$ cat src/rtl/cap_bank_sched.sv
// cap_bank_sched: steers camera writes into one frame bank at a time, validates each frame
// and rotates banks round-robin, publishing the last complete bank for display.
module cap_bank_sched #(
    parameter int NUM_BANKS    = 4,
    parameter int FRAME_PIXELS = 76800,
    parameter int ADDRW        = 17,
    parameter int FCNT_W       = 8
) (
    input  logic                 cap_pclk,
    input  logic                 cap_rst,
    input  logic                 en,
    input  logic                 single_shot,
    input  logic                 cap_vsync,
    input  logic                 cap_we,
    input  logic [ADDRW-1:0]     cap_addr,
    output logic [NUM_BANKS-1:0] bank_we,
    output logic [NUM_BANKS-1:0] wr_bank,
    output logic [NUM_BANKS-1:0] disp_bank,
    output logic                 disp_valid,
    output logic                 frame_done,
    output logic                 frame_err,
    output logic [ADDRW-1:0]     pix_cnt,
    output logic [FCNT_W-1:0]    frame_cnt,
    output logic                 busy
);
    typedef enum logic [1:0] {IDLE, WAIT_VS, ACTIVE, COMMIT} state_t;
    localparam logic [ADDRW-1:0] FP = ADDRW'(FRAME_PIXELS);
    state_t state_q, state_d;
    logic [NUM_BANKS-1:0] wr_bank_q, wr_bank_d, disp_bank_q, disp_bank_d;
    logic disp_valid_q, disp_valid_d, frame_done_q, frame_done_d, frame_err_q, frame_err_d;
    logic [ADDRW-1:0] pix_cnt_q, pix_cnt_d;
    logic [FCNT_W-1:0] frame_cnt_q, frame_cnt_d;
    logic vsync_q, ss_latch_q, ss_latch_d, addr_ok_q, addr_ok_d;
    logic vs_fall, vs_rise, full, accept;
    assign vs_fall = vsync_q & ~cap_vsync;
    assign vs_rise = ~vsync_q & cap_vsync;
    assign full    = pix_cnt_q >= FP;
    // Combinational so the RAM strobe lines up with cap_addr and pixel data
    assign accept  = (state_q == ACTIVE) && cap_we && !full;
    assign bank_we    = accept ? wr_bank_q : '0;
    assign wr_bank    = wr_bank_q;
    assign disp_bank  = disp_bank_q;
    assign disp_valid = disp_valid_q;
    assign frame_done = frame_done_q;
    assign frame_err  = frame_err_q;
    assign pix_cnt    = pix_cnt_q;
    assign frame_cnt  = frame_cnt_q;
    assign busy       = state_q != IDLE;
    always_comb begin
        state_d      = state_q;
        wr_bank_d    = wr_bank_q;
        disp_bank_d  = disp_bank_q;
        disp_valid_d = disp_valid_q;
        frame_done_d = 1'b0;
        frame_err_d  = 1'b0;
        pix_cnt_d    = pix_cnt_q;
        frame_cnt_d  = frame_cnt_q;
        ss_latch_d   = ss_latch_q;
        addr_ok_d    = addr_ok_q;
        case (state_q)
            IDLE: begin
                ss_latch_d = ss_latch_q | single_shot;
                if (en) state_d = WAIT_VS;
            end
            WAIT_VS: begin
                ss_latch_d = ss_latch_q | single_shot;
                if (!en) state_d = IDLE;
                else if (vs_fall) begin
                    state_d   = ACTIVE;
                    pix_cnt_d = '0;
                    addr_ok_d = 1'b1;
                end
            end
            ACTIVE: begin
                if (cap_we && full) addr_ok_d = 1'b0;
                if (accept) begin
                    pix_cnt_d = pix_cnt_q + 1'b1;
                    if (cap_addr != pix_cnt_q) addr_ok_d = 1'b0;
                end
                // Judge the frame including a write accepted on the vs_rise cycle itself
                if (vs_rise) begin
                    if (pix_cnt_d == FP && addr_ok_d) state_d = COMMIT;
                    else begin
                        frame_err_d = 1'b1;
                        state_d     = (!en || ss_latch_q) ? IDLE : WAIT_VS;
                    end
                end
            end
            COMMIT: begin
                disp_bank_d  = wr_bank_q;
                disp_valid_d = 1'b1;
                frame_done_d = 1'b1;
                frame_cnt_d  = frame_cnt_q + 1'b1;
                wr_bank_d    = {wr_bank_q[NUM_BANKS-2:0], wr_bank_q[NUM_BANKS-1]};
                ss_latch_d   = 1'b0;
                state_d      = (ss_latch_q || !en) ? IDLE : WAIT_VS;
            end
            default: state_d = IDLE;
        endcase
    end
    always_ff @(posedge cap_pclk) begin
        if (cap_rst) begin
            state_q      <= IDLE;
            wr_bank_q    <= NUM_BANKS'(1);
            disp_bank_q  <= '0;
            disp_valid_q <= 1'b0;
            frame_done_q <= 1'b0;
            frame_err_q  <= 1'b0;
            pix_cnt_q    <= '0;
            frame_cnt_q  <= '0;
            vsync_q      <= 1'b1;
            ss_latch_q   <= 1'b0;
            addr_ok_q    <= 1'b1;
        end else begin
            state_q      <= state_d;
            wr_bank_q    <= wr_bank_d;
            disp_bank_q  <= disp_bank_d;
            disp_valid_q <= disp_valid_d;
            frame_done_q <= frame_done_d;
            frame_err_q  <= frame_err_d;
            pix_cnt_q    <= pix_cnt_d;
            frame_cnt_q  <= frame_cnt_d;
            vsync_q      <= cap_vsync;
            ss_latch_q   <= ss_latch_d;
            addr_ok_q    <= addr_ok_d;
        end
    end
endmodule

$ cat config.mk
export PLATFORM = asap7
export DESIGN_NAME = cap_bank_sched
export DESIGN_NICKNAME = d
export VERILOG_FILES = /design/src/rtl/cap_bank_sched.sv
export SDC_FILE = /design/constraint.sdc
export NUM_CORES = 1
export LEC_CHECK = 0
export ABC_AREA = 1
export BUFFER_PORTS_ARGS = -buffer_cell BUFx2_ASAP7_75t_R
export CAP_MARGIN = 20
export CORE_ASPECT_RATIO = 0.9
export CORE_MARGIN = 1.2
export CORE_UTILIZATION = 40
export CORNER = BC
export CTS_BUF_LIST = BUFx2_ASAP7_75t_R BUFx4_ASAP7_75t_R BUFx8_ASAP7_75t_R
export DETAILED_ROUTE_END_ITERATION = 12
export GPL_ROUTABILITY_DRIVEN = 1
export GPL_TIMING_DRIVEN = 0
export PLACE_DENSITY_LB_ADDON = 0.3
export SETUP_SLACK_MARGIN = 50.0
export SLEW_MARGIN = 10
export SYNTH_ARGS = -nofsm -noshare
export SYNTH_HDL_FRONTEND = slang
export SYNTH_SLANG_ARGS = --single-unit
$ cat constraint.sdc
# times in ps, capacitances in fF
create_clock -name cap_pclk -period 680 [get_ports cap_pclk]
set_clock_uncertainty 10 [all_clocks]
set_input_delay 102 -clock cap_pclk [delete_from_list [all_inputs] [get_ports cap_pclk]]
set_output_delay 102 -clock cap_pclk [all_outputs]
set_load 1 [all_outputs]
* Word level (Yosys, flattened, before mapping)
Index checks and enable logic that the tools add are counted.
** Cells by class
- Bitwise operators :: 7
- Add/sub/neg operators :: 2
- Reductions and logical operators :: 15
- Eq/ne operators :: 10
- Order comparisons :: 1
- Multiplexer cells :: 23
** Operators with widths (number)
- $mux W17 :: 4
- $pmux W17 S2 :: 1
- $add A17 B1 Y17 const B :: 1
- $eq A17 B17 Y1 const B :: 1
- $ge A17 B17 Y1 const B :: 1
- $ne A17 B17 Y1 :: 1
- $mux W2 :: 5
- $mux W1 :: 9
- $add A8 B1 Y8 const B :: 1
- $ne A2 B2 Y1 const B :: 4
- $pmux W2 S4 :: 1
- $reduce_and A3 Y1 :: 2
- $reduce_bool A2 Y1 :: 3
- $eq A2 B2 Y1 const B :: 2
- $logic_and A1 B1 Y1 :: 4
- $mux W4 :: 1
- $not A1 Y1 :: 4
- $pmux W1 S2 :: 2
- $ne A3 B3 Y1 const B :: 1
- $reduce_or A3 Y1 :: 1
- $and A1 B1 Y1 :: 2
- $eq A2 B1 Y1 const B :: 1
- $logic_not A1 Y1 :: 2
- $logic_not A2 Y1 :: 1
- 3 further kinds :: 3
** Storage, ports and cells
- Word-level logic and storage cells :: 69
- Register bits after elaboration :: 41

* Logic depth before layout (Yosys ltp)
Gate-level depths: netlist of run 1.
- Depth after elaboration :: 10
- Depth in mapped cells :: 15

* Worst setup path before layout of run 1
Ideal clock, no wire load.
- Path kind :: in2out
- From :: in cap_we
- To :: out bank_we[0]
- Path buffers :: 1
- Data arrival time :: 175.4 ps
- Data required time :: 568.0 ps
- Cell stages on the path :: 5
- Path slack :: 392.6 ps
- Cells stage by stage :: NAND3x2 -> INVx1 -> NAND2x1 -> BUFx4f -> NOR2x1
** On the way
- Word-level cells in the longest chain between the ends :: 3
** Ends and longest elaborated chain
- from (decl) :: line 14 : input logic cap_we,
- $logic_and A1 B1 Y1 (2 in series) :: line 39 : assign accept = (state_q == ACTIVE) && cap_we && !full;
- $mux W4 :: line 40 : assign bank_we = accept ? wr_bank_q : '0;
- to (decl) :: line 16 : output logic [NUM_BANKS-1:0] bank_we,
No other way between the ends.

* Final worst setup path of run 1
- From :: in cap_we
- To :: out bank_we[2]
Same word-level chain as after synthesis.

==> results of run 1 <==
[registers in the layout, indices dropped and copies added (netlist names)]
register,flops
ss_latch_q,1
vsync_q,1
disp_valid,1
wr_bank,3
addr_ok_q,1
pix_cnt,17
disp_bank,2
state_q,2
frame_cnt,8
frame_done,1
frame_err,1
[power groups by stage]
stage | Combinational [mW] | Clock, mW | Sequential [mW]
3_5_place_dp | 0.0254 | 0 | 0.0899
2_1_floorplan | 0.0190 | 0 | 0.0898
4_1_cts | 0.0255 | 0.0496 | 0.0865
5_1_grt | 0.0266 | 0.0516 | 0.0866
3_3_place_gp | 0.0252 | 0 | 0.0899
6_report | 0.0254 | 0.0482 | 0.0865
[routing by layer]
metal  global-route usage (%)  up-vias  part of all wire (%)
M7                          0        -                     0
M6                          0        0                     0
M5                       2.08        0                   4.9
M4                       1.41       40                   7.8
M3                       12.1      159                    45
M2                       16.1     1510                    43
M1                          -     1163                     -
[logic make-up (layout without fill, tap and decap cells)]
family / count (synthesis) / in the layout / synth area share [%]
AO/OA/AOI/OAI: 64 / 64 / 18.1
XOR/XNOR: 27 / 27 / 11.1
buffers and inverters: 71 / 141 / 10.6
flip-flops: 38 / 38 / 28.2
AND/OR/NAND/NOR: 126 / 126 / 31.9
[final cells by class]
type,instances,area [um2]
inverters,54,2.49
repair buffers,62,4.52
well taps,68,1.98
multi-input cells,217,24.0
flip-flops and latches,38,11.1
fillers,527,48.7
clock buffers,6,0.539
plain buffers,17,1.68
clock inverters,2,0.146
[through the flow]
stage / hold slack [ps] / cell area, um2
floorplan: 30.9 / 39.3
global placement: 31.6 / 45.8
detailed placement: 31.6 / 45.8
CTS: 32.7 / 46.5
global route: 34.5 / 46.5
finish: 32.3 / 46.5
[synth_stat cells]
library cell  count  area share, %
AO22x1            3            1.0
AND2x2           20            4.5
OA21x2            4            1.0
OA211x2           2           0.59
BUFx3             2           0.45
INVx5             1           0.26
OR2x2             2           0.45
INVx3             2           0.37
OAI21x1          14            4.2
DFFHQNx1         38             28
NOR3x1            5            2.0
OAI22x1           3            1.1
XOR2x1            2           0.89
NAND2x1          28            6.2
AO32x1           11            3.3
BUFx4f            1           0.30
AOI21x1          13            3.9
BUFx6f            5            1.9
NAND3x1           9            3.7
XNOR2x2           5            2.0
INVx2             1           0.15
AND3x1           13            2.9
BUFx2             9            1.7
INVx1            50            5.6
NAND3x2           1           0.74
AND4x1            1           0.26
NAND2x2           2           0.74
NOR2x2            3            1.1
XOR2x2           20            8.2
NOR2x1           42            9.4
AO21x1           14            3.1
[worst paths after layout]
kind	from	to	slack, ps	depth (start not counted)
worst max-delay path	cap_we	bank_we[2]	347	7
worst min-delay path	frame_cnt[5]$_SDFFE_PP0P_	frame_cnt[5]$_SDFFE_PP0P_	32	1
worst max register to register	pix_cnt[0]$_SDFFE_PP0P_	state_q[1]$_SDFFE_PP0P_	406	13
worst min register to register	frame_cnt[5]$_SDFFE_PP0P_	frame_cnt[5]$_SDFFE_PP0P_	32	1
==> qor.txt, run 1 <==
Overall routing resource usage - 6.50%
First-pass GRT wire length - 1280 um
Place WS - 347 ps
DRC - 0
Routability cong. - 0.562
Die W - 12.8 um
Core Util, Final - 48.8%
Cell leakage power - 31.4 nW
Syn Area/Cell - 0.121 um2
CTS-repair resized insts - 0
Vias per cell - 6.19
Hold WC Path Type - register to register
Initial DRC count - 44
# hold bufs at CTS - 0
Final hold viol count - 0
Row count - 34
Vert. Die Dim - 11.8 um
PnR worst setup slack - 347 ps
Cell family with the largest share of critical-path delay - buffers and inverters
Routed M3 length - 354 um
Commonest non-fill, non-tap cells in the layout - 76 x BUFx2, 50 x INVx1, 42 x NOR2x1
Post-CTS Setup Repair Bufs - 0
Final setup vio count - 0
RSZ-0062 raised after global routing - no
# placed instances - 456
Status - completed
Share of post-route cells with drive strength above 1 - 37.9%
Core ar. - 95.2 um2
CTS H-tree depth - 2
Pint - 0.115 mW
IO Pins - 64
Routed len/inst - 1.71 um
Vias in the first global route - 2744
Initial Util - 41.3%
Worst-margin pin slew - 55.5 ps
Worst path arrival time - 221 ps
Routed Antenna Nets - 0
CP Class - input port to output port
CP max FO - 10
WL final - 795 um
Req. time, crit path - 568 ps
CTS Buf Count - 5
Most common cell after layout, fill and taps aside - BUFx2
Area growth syn-to-layout - 18.3%
M2 wire length - 339 um
Via count - 2872
Buf/Inv on CP - 4
Crit-path max cell delay - 23 ps
WL M4 - 62 um
Switching part of the total - 28.3%
Setup TNS - 0 ps
Pwr Density - 3440 mW/mm2
Period utilisation layout - 49.0%
Non-Filler Instances - 464
Achievable Freq - 3000 MHz
Clock share of power - 30.1%
Port bufs - 62
Rel. slew slack - 82.7%
VDD IR max - 1.17 mV
CTS max path bufs - 2
CP Launch Type - input port
1st-pass router iterations - 2
P_sw - 0.0453 mW
Clock Pin Slew Worst Setup and Hold Paths - 27 ps
CP Capture Type - output port
Max-slew violation count - 0
Final #Nets - 418
Sequential element share of the synthesized area - 28.2%
Yosys warnings - 1
Tmin final - 333 ps
Total grt overflow - 0
Synth Instances - 326
Ant diodes - 0
Detail Placement HPWL - 643 um
CTS tree - built
Clock sinks - 38
Clock Tree Root - BUFx2
Count of cell types in the netlist - 31
Largest net degree at the start of global routing - 13
Post-Synthesis Net Count - 349
Flop pwr share - 54.0%
FF+latch count, synth - 38
Final Total Pwr - 0.160 mW
Die area - 152 um2
Cell-by-cell trace of the critical path - BUFx2 -> NAND3x2 -> INVx1 -> NAND2x1 -> BUFx4f -> NOR2x1 -> BUFx2
Max-Cap Viols - 0
Worst skew pair latency - 39 ps
CP max stage cell - NAND3x2
Crit-path most repeated cell - BUFx2
Cell Area, Synth - 39.3 um2
Comb pwr share - 15.9%
(Power assumes the default switching activity.)
==> run 2, diff against run 1 <==
Clock period 680 ps to 300 ps, I/O delays scaled along.
==> qor.txt, run 2 (synthesis results as in run 1) <==
1st-pass router iterations - 4 (was 2)
Crit-path most repeated cell - NAND2x1 (was BUFx2)
VDD IR max - 2.31 mV (was 1.17 mV)
Vias per cell - 6.01 (was 6.19)
Pwr Density - 7360 mW/mm2 (was 3440 mW/mm2)
Detail Placement HPWL - 648 um (was 643 um)
Max-Cap Viols - 0 (unchanged)
DRC - 0 (unchanged)
Multi-input gate area - 24.2 um2 (was 24.0 um2)
Worst skew pair latency - 39 ps (about the same)
Final Total Pwr - 0.365 mW (was 0.160 mW)
Final hold viol count - 0 (unchanged)
RSZ-0062 raised after global routing - yes (was no)
CP Launch Type - register (was input port)
Most common cell after layout, fill and taps aside - BUFx2 (unchanged)
Final #Nets - 448 (was 418)
IO Pins - 64 (unchanged)
Routed len/inst - 1.71 um (about the same)
Die area - 152 um2 (unchanged)
Cell leakage power - 36.6 nW (was 31.4 nW)
Largest register FFs - 17 (unchanged)
Hold WC Path Type - input port to register (was register to register)
Final setup vio count - 0 (unchanged)
Port bufs - 62 (unchanged)
CP Class - register to register (was input port to output port)
Vias in the first global route - 2855 (was 2744)
Hold path start - cap_vsync (was frame_cnt[5]$_SDFFE_PP0P_)
Initial Util - 41.3% (unchanged)
Period utilisation layout - 82.9%
CP max FO - 5 (was 10)
Area growth syn-to-layout - 26.2% (was 18.3%)
Tmin final - 249 ps
CTS max path bufs - 2 (unchanged)
Filler cell count - 512 (was 527)
Vert. Die Dim - 11.8 um (unchanged)
CTS Buf Count - 5 (unchanged)
Initial DRC count - 61 (was 44)
Commonest non-fill, non-tap cells in the layout - 77 x BUFx2, 49 x INVx1, 41 x NOR2x1 (was 76 x BUFx2, 50 x INVx1, 42 x NOR2x1)
Clock Tree Root - BUFx2 (unchanged)
First-pass GRT wire length - 1340 um (was 1280 um)
Worst-margin pin slew - 50.1 ps (was 55.5 ps)
Ant diodes - 0 (unchanged)
Setup TNS - 0 ps (unchanged)
Row count - 34 (unchanged)
Total grt overflow - 0 (unchanged)
Crit-path max cell delay - 52 ps (was 23 ps)
Cell-by-cell trace of the critical path - NAND2x1 -> NOR2x2 -> NAND2x1 -> AOI21x1 -> BUFx2 -> AO21x1 -> AOI21x1 -> NAND2x1 -> NOR2x1 -> NAND2x1 -> NOR3x1 -> OAI21x1 -> AOI21x1 (was BUFx2 -> NAND3x2 -> INVx1 -> NAND2x1 -> BUFx4f -> NOR2x1 -> BUFx2)
Worst path arrival time - 268 ps (was 221 ps)
Design area - 49.6 um2 (was 46.5 um2)
Die W - 12.8 um (unchanged)
Buf/Inv on CP - 1 (was 4)
Req. time, crit path - 319 ps (was 568 ps)
Rel. slew slack - 84.4% (was 82.7%)
CP max stage cell - DFFHQNx2 (was NAND3x2)
Share of post-route cells with drive strength above 1 - 44.4% (was 37.9%)
Critical path startpoint - pix_cnt[14]$_SDFFE_PP0P_ (was cap_we)
Core ar. - 95.2 um2 (unchanged)
Routability cong. - 0.573 (was 0.562)
Register Area - 11.2 um2 (was 11.1 um2)
Status - completed (unchanged)
WL final - 847 um (was 795 um)
Max-slew violation count - 0 (unchanged)
PnR worst setup slack - 51.2 ps (was 347 ps)
Overall routing resource usage - 6.85% (was 6.50%)
Post-place instance area - 45.8 um2 (about the same)
CTS tree - built (unchanged)
Place WS - 31.9 ps (was 347 ps)
Via count - 2970 (was 2872)
Cell family with the largest share of critical-path delay - simple AND/OR/NAND/NOR gates (was buffers and inverters)
Reg2reg setup slack - 51 ps (was 406 ps)
Clock sinks - 38 (unchanged)
Reg-to-Reg Start - pix_cnt[14]$_SDFFE_PP0P_ (was pix_cnt[0]$_SDFFE_PP0P_)
Clock Pin Slew Worst Setup and Hold Paths - 24 ps (was 27 ps)
Routed Antenna Nets - 0 (unchanged)
CTS H-tree depth - 2 (unchanged)
Largest net degree at the start of global routing - 12 (was 13)
CP Capture Type - register (was output port)
Achievable Freq - 4020 MHz
-- run 2: changes by cell type in the layout (fill, tap and decap cells not counted), sizes merged --
cell  change
BUF      +31
INV       -1
-- run 2: what timing repair did --
item / CTS / global route
endpoints found under the hold margin: 0 / 0
setup buffers: 20 / 9
resized for setup: 6 / 5
gates cloned: 0 / 1
hold buffers: 0 / 0
endpoints found under the setup margin: 7 / 8
pin swaps: 6 / 11
-- run 2: metrics by stage --
stage          std cells  hold slack [ps]  utilization (%)
6_report             494             10.7             52.1
5_1_grt              494             9.11             52.1
4_1_cts              484             9.96             51.0
3_5_place_dp         456             31.6             48.1
3_3_place_gp         456             31.6             48.1
2_1_floorplan        326             30.9                -
-- run 2: layout make-up --
class	instances	area share (%)
Buffer	17	3.56
Clock buffer	7	1.24
Clock inverter	1	0.118
Inverter	54	5.06
Multi-Input combinational cell	217	48.7
Sequential cell	38	22.5
Tap cell	68	4.00
Timing Repair Buffer	92	14.8
-- run 2: final timing paths --
check        depth (start not counted)                         to
max                                 13    state_q[0]$_SDFFE_PP0P_
min                                  2         vsync_q$_SDFF_PP1_
max reg2reg                         13    state_q[0]$_SDFFE_PP0P_
min reg2reg                          1  frame_cnt[5]$_SDFFE_PP0P_
-- run 2: metal layers --
layer	wire [um]	global-route usage, %
M2	348	16.2
M3	380	12.9
M4	63	1.54
M5	54	2.77
M6	0	0
M7	0	0
-- run 2: power breakdown --
part / total (mW) / switching, mW / internal [mW]
registers: 0.196 / 0.00248 / 0.193
logic: 0.0624 / 0.0335 / 0.0289
clock network: 0.107 / 0.0638 / 0.0428
total: 0.365 / 0.0998 / 0.265
==> run 3, diff against run 2 <==
Clock period 300 ps to 230 ps, I/O delays scaled along.
==> qor.txt, run 3 (synthesis results as in run 1) <==
Worst-margin pin slew - 48.9 ps (was 50.1 ps)
Period utilisation layout - 108% (was 82.9%)
Row count - 34 (unchanged)
Max-Cap Viols - 0 (unchanged)
Core ar. - 95.2 um2 (unchanged)
Largest register FFs - 17 (unchanged)
Total grt overflow - 0 (unchanged)
DRC - 0 (unchanged)
Die area - 152 um2 (unchanged)
Detail Placement HPWL - 659 um (was 648 um)
CTS tree - built (unchanged)
M2 wire length - 376 um (was 348 um)
P_sw - 0.147 mW (was 0.0998 mW)
Via count - 3176 (was 2970)
Routed M3 length - 422 um (was 380 um)
WL final - 901 um (was 847 um)
Worst skew pair latency - 41 ps (was 39 ps)
Final setup vio count - 7 (was 0)
Ant diodes - 0 (unchanged)
Hold WC Path Type - input port to register (unchanged)
Reg-to-Reg Start - pix_cnt[13]$_SDFFE_PP0P_ (was pix_cnt[14]$_SDFFE_PP0P_)
Hold Path End - addr_ok_q$_SDFFE_PP1P_ (was vsync_q$_SDFF_PP1_)
Die W - 12.8 um (unchanged)
Vias per cell - 6.04 (was 6.01)
Achievable Freq - 4030 MHz (was 4020 MHz)
Non-Filler Instances - 526 (was 494)
Commonest non-fill, non-tap cells in the layout - 69 x BUFx2, 50 x BUFx3, 37 x NOR2x1 (was 77 x BUFx2, 49 x INVx1, 41 x NOR2x1)
Port bufs - 62 (unchanged)
PnR worst setup slack - -18.2 ps (was 51.2 ps)
1st-pass router iterations - 4 (unchanged)
First-pass GRT wire length - 1430 um (was 1340 um)
Critical R2R Capture - state_q[1]$_SDFFE_PP0P_ (was state_q[0]$_SDFFE_PP0P_)
Vias in the first global route - 3013 (was 2855)
Clock Tree Root - BUFx2 (unchanged)
IO Pins - 64 (unchanged)
Most common cell after layout, fill and taps aside - BUFx2 (unchanged)
Hold path start - cap_rst (was cap_vsync)
CP Launch Type - register (unchanged)
Worst reg2reg path depth - 15 (was 13)
Hold_ws - 5.45 ps (was 10.7 ps)
Req. time, crit path - 251 ps (was 319 ps)
Final hold viol count - 0 (unchanged)
Max-slew violation count - 0 (unchanged)
# placed instances - 456 (unchanged)
Routed Antenna Nets - 0 (unchanged)
RSZ-0062 raised after global routing - yes (unchanged)
Clock sinks - 38 (unchanged)
Flop pwr share - 50.4% (was 53.7%)
Tmin final - 248 ps (was 249 ps)
Cell leakage power - 44.6 nW (was 36.6 nW)
Initial Util - 41.3% (unchanged)
CTS Buf Count - 5 (unchanged)
Routed len/inst - 1.71 um (about the same)
Pwr Density - 9300 mW/mm2 (was 7360 mW/mm2)
Hold path depth - 2 (unchanged)
Failing checks - negative setup slack
CTS max path bufs - 2 (unchanged)
VDD IR max - 3.05 mV (was 2.31 mV)
Initial DRC count - 29 (was 61)
Routability cong. - 0.553 (was 0.573)
Rel. slew slack - 84.7% (was 84.4%)
CTS H-tree depth - 2 (unchanged)
Overall routing resource usage - 7.24% (was 6.85%)
Vert. Die Dim - 11.8 um (unchanged)
Core Util, Final - 57.5% (was 52.1%)
Area growth syn-to-layout - 39.2% (was 26.2%)
Worst path arrival time - 269 ps (was 268 ps)
Largest net degree at the start of global routing - 13 (was 12)
Comb pwr share - 20.9% (was 17.1%)
WL M4 - 66 um (was 63 um)
Reg2reg setup slack - -18 ps (was 51 ps)
CP max FO - 4 (was 5)
CP Capture Type - register (unchanged)
Pint - 0.362 mW (was 0.265 mW)
Final #Nets - 480 (was 448)
Status - finished with violations (was completed)
Switching part of the total - 28.8% (was 27.3%)
Clock Pin Slew Worst Setup and Hold Paths - 28 ps (was 24 ps)
Share of post-route cells with drive strength above 1 - 54.4% (was 44.4%)
CP Class - register to register (unchanged)
Clock share of power - 28.7% (was 29.2%)
## run 3: cell count changes in the layout (fill, tap and decap cells not counted), sizes merged
cell	before	now
INV	55	56
BUF	116	147
## run 3: cell type report
| class | instances | area (um2) |
|---|---|---|
| multi-input cells | 217 | 25.0 |
| fillers | 526 | 40.5 |
| clock buffers | 6 | 0.539 |
| clock inverters | 2 | 0.146 |
| well taps | 68 | 1.98 |
| inverters | 54 | 2.92 |
| repair buffers | 124 | 11.0 |
| plain buffers | 17 | 1.92 |
| flip-flops and latches | 38 | 11.2 |
## run 3: how the worst max path moves through the flow
stage / slack (ps) / start / end / depth (start not counted)
floorplan: -14 / pix_cnt[14]$_SDFFE_PP0P_ / state_q[1]$_SDFFE_PP0P_ / 12
global placement: -31 / pix_cnt[14]$_SDFFE_PP0P_ / state_q[1]$_SDFFE_PP0P_ / 12
detailed placement: -32 / pix_cnt[14]$_SDFFE_PP0P_ / state_q[1]$_SDFFE_PP0P_ / 12
CTS: -14 / pix_cnt[13]$_SDFFE_PP0P_ / state_q[1]$_SDFFE_PP0P_ / 14
global route: -27 / pix_cnt[13]$_SDFFE_PP0P_ / state_q[1]$_SDFFE_PP0P_ / 15
finish: -18 / pix_cnt[13]$_SDFFE_PP0P_ / state_q[1]$_SDFFE_PP0P_ / 15
## run 3: timing repair
action                                 4_1_cts  5_1_grt
setup buffers                               49       10
resized for setup                           53       24
pin swaps                                   31       15
hold buffers                                 2        0
setup endpoints to repair                   36       43
gates cloned                                 1        0
endpoints found under the hold margin        3        0
## run 3: stage by stage
| stage | total power [mW] | instance area (um2) | TNS [ps] | setup slack, ps |
|---|---|---|---|---|
| finish | 0.509 | 54.7 | -94.6 | -18.2 |
| CTS | 0.511 | 53.2 | -82.4 | -13.6 |
| global placement | 0.345 | 46.3 | -86.8 | -31.4 |
| global route | 0.522 | 54.7 | -253 | -27.5 |
| floorplan | 0.326 | 39.8 | -29.1 | -13.8 |
| detailed placement | 0.346 | 46.3 | -93.0 | -32.3 |
## run 3: layer usage
metal  vias up  part of all wire, %  track usage (%)
M7           -                    0                0
M6           0                    0                0
M5           0                  4.0             2.25
M4          42                  7.3             1.80
M3         157                   47             14.1
M2        1690                   42             17.0
M1        1287                    -                -
## run 3: critical path: stages, from the launching register on
cell,delay (ps)
DFFHQNx1,43
BUFx6f,16
NOR2x2,11
NOR2x2,10
BUFx3,14
AOI21x1,12
BUFx3,21
OAI21x1,12
OAI21x1,12
AOI21x1,12
NAND2x1,8
NOR2x1,11
NAND2x1,11
NOR3x1,15
OAI21x1,10
AOI21x1,9
## run 3: power by group through the flow
stage	Combinational, mW	Clock, mW	Sequential (mW)
final	0.106	0.146	0.257
after global routing	0.110	0.155	0.257
after CTS	0.106	0.149	0.257
after detailed placement	0.0792	0	0.266
after global placement	0.0790	0	0.266
after floorplan	0.0595	0	0.266
